==> src/rtl/pipe_stage_skid.sv <==
// -----------------------------------------------------------------------------
// pipe_stage_skid
//
// Inter-stage pipeline register for the 5-stage CPU (IF/ID, ID/EX, EX/MEM,
// MEM/WB). It carries a valid/ready handshake and a 2-entry skid buffer, so a
// stage can stall through backpressure without a global enable. A synchronous
// flush kills every stored entry. An empty slot presents a configurable bubble
// word. All-zero is sll $0,$0,0, which is a NOP.
//
// Storage:
//   M (main) drives out_data. S (skid) catches one extra word when the
//   downstream stage stalls in the same cycle that upstream delivers.
//
// Ports:
//   clk        in   1       rising-edge clock
//   reset      in   1       asynchronous, active-high; clears all state
//   flush      in   1       synchronous kill of every stored entry
//   in_valid   in   1       upstream offers in_data
//   in_ready   out  1       this block accepts in_data this cycle (registered)
//   in_data    in   DATA_W  upstream payload
//   out_valid  out  1       out_data holds a live instruction (registered)
//   out_ready  in   1       downstream consumes out_data this cycle
//   out_data   out  DATA_W  payload to downstream stage
//   occupancy  out  2       entries held: 0, 1 or 2
// -----------------------------------------------------------------------------
module pipe_stage_skid #(
  parameter int                 DATA_W      = 197,
  parameter bit                 BUBBLE_ZERO = 1'b1,
  parameter logic [DATA_W-1:0]  BUBBLE_VAL  = '0
) (
  input  logic              clk,
  input  logic              reset,
  input  logic              flush,
  input  logic              in_valid,
  output logic              in_ready,
  input  logic [DATA_W-1:0] in_data,
  output logic              out_valid,
  input  logic              out_ready,
  output logic [DATA_W-1:0] out_data,
  output logic [1:0]        occupancy
);

  typedef enum logic [1:0] {
    ST_EMPTY = 2'd0,
    ST_ONE   = 2'd1,
    ST_FULL  = 2'd2
  } state_t;

  state_t            state_q, state_d;
  logic [DATA_W-1:0] m_q, m_d;
  logic [DATA_W-1:0] s_q, s_d;
  logic              out_valid_q, out_valid_d;
  logic              in_ready_q, in_ready_d;
  logic [1:0]        occupancy_q, occupancy_d;

  logic accept;
  logic consume;

  // Handshakes use only the registered ready/valid. in_ready therefore has
  // no combinational path from out_ready.
  assign accept  = in_valid & in_ready_q;
  assign consume = out_valid_q & out_ready;

  always_comb begin
    state_d = state_q;
    m_d     = m_q;
    s_d     = s_q;

    if (flush) begin
      // A same-cycle accept is dropped. A same-cycle consume was already
      // seen by downstream, so clearing the storage is enough.
      state_d = ST_EMPTY;
      m_d     = BUBBLE_VAL;
      s_d     = BUBBLE_VAL;
    end else begin
      unique case (state_q)
        ST_EMPTY: begin
          if (accept) begin
            state_d = ST_ONE;
            m_d     = in_data;
          end
        end
        ST_ONE: begin
          if (accept && consume) begin
            m_d = in_data;
          end else if (accept) begin
            // Downstream stalled, so park the new word in the skid reg.
            state_d = ST_FULL;
            s_d     = in_data;
          end else if (consume) begin
            // M keeps its payload, so out_data can hold it when BUBBLE_ZERO=0.
            state_d = ST_EMPTY;
          end
        end
        ST_FULL: begin
          // in_ready is low here, so accept cannot occur.
          if (consume) begin
            state_d = ST_ONE;
            m_d     = s_q;
          end
        end
        default: begin
          state_d = ST_EMPTY;
        end
      endcase
    end
  end

  // The status outputs are registered copies derived from the next state.
  always_comb begin
    out_valid_d = (state_d != ST_EMPTY);
    in_ready_d  = (state_d != ST_FULL);
    unique case (state_d)
      ST_EMPTY: occupancy_d = 2'd0;
      ST_ONE:   occupancy_d = 2'd1;
      ST_FULL:  occupancy_d = 2'd2;
      default:  occupancy_d = 2'd0;
    endcase
  end

  always_ff @(posedge clk or posedge reset) begin
    if (reset) begin
      state_q     <= ST_EMPTY;
      m_q         <= BUBBLE_VAL;
      s_q         <= BUBBLE_VAL;
      out_valid_q <= 1'b0;
      in_ready_q  <= 1'b1;
      occupancy_q <= 2'd0;
    end else begin
      state_q     <= state_d;
      m_q         <= m_d;
      s_q         <= s_d;
      out_valid_q <= out_valid_d;
      in_ready_q  <= in_ready_d;
      occupancy_q <= occupancy_d;
    end
  end

  assign in_ready  = in_ready_q;
  assign out_valid = out_valid_q;
  assign occupancy = occupancy_q;

  generate
    if (BUBBLE_ZERO) begin : g_bubble
      assign out_data = out_valid_q ? m_q : BUBBLE_VAL;
    end else begin : g_hold
      assign out_data = m_q;
    end
  endgenerate

endmodule

==> config.mk <==
export PLATFORM = ihp-sg13g2
export DESIGN_NAME = pipe_stage_skid
export DESIGN_NICKNAME = d
export VERILOG_FILES = /design/src/rtl/pipe_stage_skid.sv
export SDC_FILE = /design/constraint.sdc
export NUM_CORES = 1
export LEC_CHECK = 0
export ABC_CLOCK_PERIOD_IN_PS = 6300
export BUFFER_PORTS_ARGS = -buffer_cell sg13g2_buf_2
export CAP_MARGIN = 10
export CORE_MARGIN = 17
export CORE_UTILIZATION = 52
export DETAILED_ROUTE_END_ITERATION = 10
export GPL_TIMING_DRIVEN = 0
export PLACE_DENSITY = 0.87
export REMOVE_ABC_BUFFERS = 1
export SLEW_MARGIN = 10
export SYNTH_ARGS = -nofsm -noshare
export SYNTH_HDL_FRONTEND = slang
export SYNTH_SLANG_ARGS = --single-unit
==> constraint.sdc <==
create_clock -name clk -period 6.3 [get_ports clk]
set_input_delay 0 -clock clk [delete_from_list [all_inputs] [get_ports clk]]
set_output_delay 0 -clock clk [all_outputs]
set_load 0.01 [all_outputs]
* Word level (Yosys, flattened, before mapping) *
Cells that the tools add are included.

word-level totals
  register bits after elaboration = 400
  input bits = 202
  output and inout port bits = 201
  word-level logic and storage cells = 42

cells by class
  equal/unequal tests = 9
  muxes and demuxes = 17
  bitwise logic cells = 2
  reduce and logical (&&, ||, !) cells = 8

operator list
  operator              count
  $mux W197             8
  $pmux W197 S3         1
  $mux W2               6
  $ne A3 B3 Y1 const B  3
  $pmux W2 S3           1
  $reduce_bool A2 Y1    3
  $eq A2 B1 Y1 const B  2
  $eq A2 B2 Y1 const B  2
  $ne A2 B2 Y1 const B  2
  $pmux W2 S2           1
  $reduce_and A4 Y1     1
  $reduce_bool A4 Y1    1
  $reduce_and A3 Y1     1
  $and A1 B1 Y1         2
  $logic_not A2 Y1      1
  $logic_and A1 B1 Y1   1

* Depth between registers and ports, before layout *
Gate-level depths: netlist of run 1.

  depth in word-level cells = 8
  depth in mapped cells = 9
  depth with buffers taken out = 4

* Worst setup path before layout of run 1 *
Ideal clock, no wire load.

  path kind = flip-flop to flip-flop
  from = register, netlist name occupancy[1]
  to = register m_q[100]
  library setup time = 0.122 ns
  arrival = 1.064 ns
  required time = 6.178 ns
  path slack = 5.114 ns
  stages on the path, launching flop included = 10
  path buffers = 5
  clock period less this slack = 1.186 ns
  cell sequence = dfrbpq_1 -> buf_8 -> nor2b_2 -> buf_8 -> a22oi_1 -> and2_1 -> buf_8 -> buf_16 -> buf_16 -> mux2_1

RTL lines
  item                    line  source
  end signal: assignment  131   m_q <= m_d;
  end: declaration        50    logic [DATA_W-1:0] m_q, m_d;

* Worst setup path in the final report of run 1 *
  from = register out_valid_q, in the netlist out_valid
  to = register m_q[37]

on the way
  longest elaborated chain between the ends = 4

RTL lines
  item                             line  source
  start: declaration               52    logic out_valid_q, out_valid_d;
  start signal: assignment         133   out_valid_q <= out_valid_d;
  $and A1 B1 Y1 (*)                62    assign consume = out_valid_q & out_ready;
  $logic_and A1 B1 Y1              84    if (accept && consume) begin
  $ne A3 B3 Y1 (no line)           n/a
  $reduce_and A4 Y1 (no line) (*)  n/a

Mark *: on every way between the ends. The rest lies on a longest branch, timed or not.
A chain may end at the register's enable or synchronous reset.

==> results of run 1 <==
## final timing paths
check,cells past startpoint,endpoint,from,slack [ps]
min in group asynchronous,4,s_q[42],reset,300
worst min register to register,2,s_q[153],s_q[153],300
worst max-delay path,11,m_q[37],out_valid,3360
max in group asynchronous,7,m_q[141],reset,5110
worst max register to register,11,m_q[37],out_valid,3360
worst min-delay path,4,s_q[143],in_data[143],210
## where the power goes
group / switching [mW] / internal, mW / total (mW)
clock: 0.785 / 1.39 / 2.17
combinational: 0.456 / 0.410 / 0.867
sequential: 0.0689 / 3.67 / 3.73
total: 1.31 / 5.46 / 6.78
## through the flow
stage | std cells | hold slack (ps) | instance area, um^2
after detailed placement | 2977 | 180.2 | 42570
after floorplan | 2196 | 52.72 | 36170
after global routing | 3243 | 150.9 | 48590
after global placement | 2598 | 177.7 | 39820
after CTS | 3243 | 158.3 | 48590
final | 3243 | 206.0 | 48590
## cells by family after synthesis
family                 Yosys count
AND/OR/NAND/NOR               1197
AO/OA/AOI/OAI                  400
flip-flops                     398
buffers and inverters          207
multiplexers                   197
## placed cells by master, fill, tap and decap left out, drive strengths merged
cell	count
nand2	790
nand3	2
inv	5
o21ai	2
nand4	1
nor3	1
and2	199
a221oi	1
nor4	1
buf	846
mux2	197
dfrbpq	398
nand2b	2
nor2b	199
dlygate4sd3	200
nor2	2
a21oi	396
a22oi	1
## final cells by class
class	instances	area, um^2
multi-input cells	1794	16650
fillers	3230	24840
clock inverters	1	7.258
repair buffers	981	9663
inverters	4	21.77
clock buffers	65	2752
flip-flops and latches	398	19500
## critical path: cells and delay by family, from the launching register on
family,cells,cell delay [ps]
flops,1,280
simple gates,2,380
buf+inv,7,1780
mux,1,240
compound gates,1,140
## per-layer routing
metal,GRT usage,vias to the layer above,wire [um],share of wire
Metal1,-,9773,-,-
Metal2,0.3973,10433,55030,0.49
Metal3,0.2020,1727,43340,0.38
Metal4,0.02644,49,14260,0.13
Metal5,0,-,286,0.0025
## sequential cells by signal (all words and copies together), names as in the netlist
register	cells
in_ready	1
occupancy	2
out_valid	1
m_q	197
s_q	197
## what timing repair did
item,CTS,global route
hold buffers,200,0
endpoints found under the hold margin,398,0
endpoints found under the setup margin,0,0
==> run metrics, run 1 <==
gr ovfl total=0; post-route DRC violation count=0; CP dominant cell by count=buf_1; mapped cell area=just under 40000 um^2; Compound-Gate Fraction of Synth Area=0.09321; post-synthesis register bit count=398; RSZ-0062 raised after global routing=no; Final Setup Violations=0; top_reg_cell synth=dfrbpq_1; status=completed; Crit Path Class=flop to flop; detailed router's first-iteration violation count=2044; DIE WIDTH=307.9 um; Via Count=roughly 22000; clk sinks=~400; max_cap viols=0; Initial Util=0.5313; vias in the first global route=21000; Syn. warnings=1; most instantiated cells after synthesis=790 x nand2_1, 398 x dfrbpq_1, 396 x a21oi_1, 199 x and2_1, 198 x nor2b_1; DR pass1 iterations=5; worst slew pin tran=335.0 ps; all-layer global routing usage=0.1509; clock skew=11.38 ps; Yosys top cell by area=dfrbpq_1; IO Pins=between 400 and 500; maximum vdd drop=between 4 and 5 mV; Power, Total=6.775 mW; die area=roughly 95000 um^2; Root Buffer Master=buf_8; row count=a little over 70; XOR/XNOR share of the synthesized area=0; global-route wire length before repair=167.1 mm; Post-Route WL=112.9 mm; Worst Setup Slack, final=3358 ps; final hold violations=0; largest net degree at the start of global routing=9; minimum clock period=between 2000 and 3000 ps; clk buf depth=3; critical path endpoint category=flop; Simple-Gate Fraction of Synth Area=0.2420; antenna diode count=0; post-synthesis mux area share=0.09163; CP max stage delay=350 ps; pre-CTS setup slack=~3500 ps; Critical Path RT=6530 ps; max-fanout violation count=0; nets@finish=3440; most common cell in the netlist=nand2_1; Port-buffer cells=402; Mapped Cells=2399; post-synth top area share=0.4998; Final Slew Violations=0; TritonCTS buffer count=59; CTS tree=built; period utilization=0.4670; clk slew on worst S/H paths=30 ps; n_taps=0; leakage=just under 2000 nW; gp weighted congestion=0.5608; f_max=0.3399 GHz; worst skew pair latency=360 ps; largest family of logic cells by synthesized area=simple AND/OR/NAND/NOR gates; power per cell area=139.4 nW/um^2; Routed Antenna Nets=0; share of cells above drive strength 1=0.1449; P&R area growth vs syn=24.57%; drt via density=6.778; antenna violations before repair=0; Data arrival, critical path=roughly 3200 ps; Synth cell types=22; post-synthesis area per instance=16.26 um^2; critical path, cell by cell=buf_1 > buf_1 > buf_1 > and2_1 > a22oi_1 > and2_1 > buf_1 > buf_1 > buf_1 > buf_1 > mux2_1; Hold WC Path Type=input pin to flop; Post-CTS Setup Bufs=0; Worst path slowest cell=buf_1; cts repair resizes=0; Critical Path Source Type=flop; CORE AREA=73430 um^2; register area share after synthesis=0.4998; drt wl/cell=roughly 35 um; synth top area cells=dfrbpq_1 50%, nand2_1 15%, a21oi_1 9.2%; die height=307.9 um; final core utilization=0.6618; DP Wirelength=76.98 mm; Setup TNS Final=0 ps; H-tree depth=3; Critical Path Fanout Max=8; slew margin rel.=0.8664
(Power assumes the default switching activity.)
==> run 2: changes to the inputs <==
--- a/config.mk
+++ b/config.mk
@@ -5,7 +5,8 @@
 export SDC_FILE = /design/constraint.sdc
 export NUM_CORES = 1
 export LEC_CHECK = 0
-export ABC_CLOCK_PERIOD_IN_PS = 6300
+export ABC_AREA = 1
+export ABC_CLOCK_PERIOD_IN_PS = 2630
 export BUFFER_PORTS_ARGS = -buffer_cell sg13g2_buf_2
 export CAP_MARGIN = 10
 export CORE_MARGIN = 17
==> constraint.sdc (replaced) <==
create_clock -name clk -period 2.63 [get_ports clk]
set_input_delay 0 -clock clk [delete_from_list [all_inputs] [get_ports clk]]
set_output_delay 0 -clock clk [all_outputs]
set_load 0.01 [all_outputs]
==> run metrics, run 2 <==
largest net degree at the start of global routing=9 (unchanged); antenna violations before repair=0 (unchanged); Critical Path RT=2860 ps (-3670 ps); CP max stage delay=200 ps (-150 ps); r2r endpoint=m_q[173]; H-tree depth=3 (unchanged); Root Buffer Master=buf_8; Worst path slowest cell=dfrbpq_1; clk buf depth=3 (unchanged); Hold Path Depth=5 (+1); hold path start=out_ready; status=completed; Net Sw Frac=0.2214 (+0.02811); routed wl Metal4=14.86 mm (+4.2%); Setup TNS Final=0 ps (unchanged); CORE AREA=75250 um^2 (+2.5%); Metal2 Wirelength=56.68 mm (+3.0%); clk slew on worst S/H paths=30 ps (about the same); power per cell area=331.4 nW/um^2 (+140%); post-synthesis area per instance=13.93 um^2 (-14%); fill count=3343 (+3.5%); final hold violations=0 (unchanged); nets@finish=3949 (+15%); Hold WC Path Type=input pin to flop; Crit Path Class=flop to flop; row count=72 (+1.4%); all-layer global routing usage=0.1622 (+0.01137); path depth of the worst reg2reg path=17 (+6); drt wl/cell=33.09 um (-5.0%); Switch Pwr=3.702 mW (+180%); Buf/Inv on CP=12 (+5); Post-Route WL=124.2 mm (+9.9%); global-route wire length before repair=185.3 mm (+11%); Worst R2R Setup Slack=150 ps (-3210 ps); commonest cells after routing, fill and taps aside=897 x nand2_1, 594 x nand3_1, 461 x buf_2; antenna diode count=0 (unchanged); clk sinks=398 (unchanged); TritonCTS buffer count=59 (unchanged); Final Slew Violations=0 (unchanged); maximum vdd drop=12.93 mV (+190%); post-synthesis register bit count=398 (unchanged); DIE WIDTH=311.1 um (+1.1%); worst slew pin tran=296.7 ps (-38.28 ps); share of cells above drive strength 1=0.1445 (-0.0004712); Sequential Power Share=0.542 (-0.009); post-synth top area share=0.4882 (-0.01163); Critical Path Source Type=flop; minimum clock period=2479 ps (-463.2 ps); r2r startpoint=occupancy[0]; period utilization=0.9425 (+0.4755); Mapped Cells=2867 (+20%); Power, Total=16.72 mW (+150%); max-fanout violation count=0 (unchanged); post-route DRC violation count=0 (unchanged); most common cell after layout, fill and taps aside=nand2_1; most instantiated cells after synthesis=899 x nand2_1, 594 x nand3_1, 398 x dfrbpq_1, 300 x inv_1, 197 x nand4_1; detailed router's first-iteration violation count=2495 (+22%); CP dominant cell by count=buf_2; internal power=13.01 mW (+140%); Syn. warnings=1 (unchanged); DP Wirelength=82.96 mm (+7.8%); P&R area growth vs syn=26.31%; gp weighted congestion=0.5661 (+0.95%); crit-path leading delay family=buffers and inverters; Via Count=25456 (+16%); Final Setup Violations=0 (unchanged); Port-buffer cells=402 (unchanged); end point of the worst hold path=s_q[144]; power share of the clock group=0.313 (-0.008); die height=311.1 um (+1.1%); Yosys top cell by area=dfrbpq_1; n_taps=0 (unchanged); mapped cell area=39940 um^2 (+2.4%); slew margin rel.=0.8817 (+0.01526); Data arrival, critical path=2710 ps (-460 ps); worst skew pair latency=350 ps (about the same); synth top area cells=dfrbpq_1 49%, nand2_1 16%, nand3_1 13%; max_cap viols=0 (unchanged); f_max=0.4034 GHz (+19%); CTS tree=built; top_reg_cell synth=dfrbpq_1; Critical Path Fanout Max=8 (unchanged); register area share after synthesis=0.4882 (-0.01163); WL Metal3=51.88 mm (+20%); gr ovfl total=0 (unchanged); final core utilization=0.6704 (+0.008630); DR pass1 iterations=5 (unchanged); vias in the first global route=24054 (+15%); most common cell in the netlist=nand2_1; RSZ-0062 raised after global routing=no; IO Pins=403 (unchanged); drt via density=6.785 (about the same); critical path endpoint category=flop; leakage=1968 nW (+0.20%); Routed Antenna Nets=0 (unchanged); clock skew=11.09 ps (-0.2892 ps); Comb pwr share=0.145 (+0.017); Initial Util=0.5308 (about the same); die area=96810 um^2 (+2.1%); critical path, cell by cell=inv_1 > buf_1 > buf_2 > buf_1 > buf_2 > nand2_2 > buf_4 > buf_2 > buf_4 > nand2_1 > nand2_2 > buf_1 > buf_1 > buf_2 > buf_2 > nand3_1 > nand2_1; Synth cell types=16 (-27%)
==> run 2: changes by cell type after synthesis, sizes merged, moves of 73 or more <==
| cell | before | now |
|---|---|---|
| and2 | 199 | 0 |
| a21oi | 396 | 100 |
| nand4 | 1 | 197 |
| nor2b | 199 | 0 |
| inv | 4 | 302 |
| nand2 | 790 | 900 |
| buf | 203 | 276 |
| o21ai | 2 | 98 |
| nand3 | 2 | 594 |
| mux2 | 197 | 0 |
==> run 2: layout make-up <==
type | count | area (um^2) | area share
Sequential cell | 398 | 19500 | 0.3865
Multi-Input combinational cell | 1891 | 15890 | 0.3150
Timing Repair Buffer | 1095 | 10650 | 0.2111
Clock buffer | 65 | 2752 | 0.05456
Inverter | 302 | 1647 | 0.03266
Clock inverter | 1 | 7.258 | 0.0001439
==> run 2: timing repair <==
item,4_1_cts,5_1_grt
pin swaps,2,1
hold buffers,198,0
resized for setup,43,34
setup buffers,5,4
setup endpoints to repair,394,159
endpoints found under the hold margin,398,0
==> run 2: how the worst max path moves through the flow <==
stage                             from       end  slack, ps  depth (start not counted)
after floorplan           occupancy[1]    s_q[0]     -10700                          4
after global placement    occupancy[1]  s_q[182]     -26080                          4
after detailed placement     out_valid   m_q[64]       -970                         18
after CTS                 occupancy[0]   m_q[23]         10                         17
after global routing      occupancy[0]  m_q[176]          5                         17
final                     occupancy[0]  m_q[173]        150                         17
==> run 2: layer usage <==
metal | up-vias | track usage | part of all wire
Metal1 | 11459 | - | -
Metal2 | 11882 | 0.4022 | 0.46
Metal3 | 2036 | 0.2399 | 0.42
Metal4 | 79 | 0.02521 | 0.12
Metal5 | - | 0.001018 | 0.0059
==> run 2: power by group through the flow <==
stage | combinational (mW) | sequential [mW] | clock, mW
finish | 2.43 | 9.07 | 5.22
CTS | 2.29 | 9.05 | 5.15
floorplan | 1.11 | 9.31 | 0
global placement | 1.99 | 9.49 | 0
detailed placement | 2.07 | 9.11 | 0
global route | 2.62 | 9.09 | 5.42
==> run 2: per-stage QoR <==
stage / setup WS, ps / area [um^2] / instances / hold WS [ps]
after floorplan: -10700 / 37030 / 2591 / 108.7
after global placement: -26080 / 40680 / 2993 / 181.7
after detailed placement: -968.3 / 44250 / 3485 / 185.0
after CTS: 11.48 / 50330 / 3749 / 144.0
after global routing: 4.550 / 50450 / 3752 / 121.6
final: 151.3 / 50450 / 3752 / 132.7
==> run 2: cell families (layout without fill, tap and decap cells) <==
logic type / Yosys count / in the layout / synth area share
and+or+nand+nor: 1693 / 1693 / 0.3528
buffers and inverters: 578 / 1463 / 0.1141
DFF: 398 / 398 / 0.4882
AOI/OAI and AO/OA: 198 / 198 / 0.04498
==> run 2: worst reg2reg max path: stages, from the launching register on <==
cell and delay [ps]:
dfrbpq_1 200, inv_1 40, buf_1 120, buf_2 140
buf_1 150, buf_2 160, nand2_2 50, buf_4 110
buf_2 170, buf_4 170, nand2_1 100, nand2_2 100
buf_1 190, buf_1 170, buf_2 180, buf_2 170
nand3_1 100, nand2_1 50
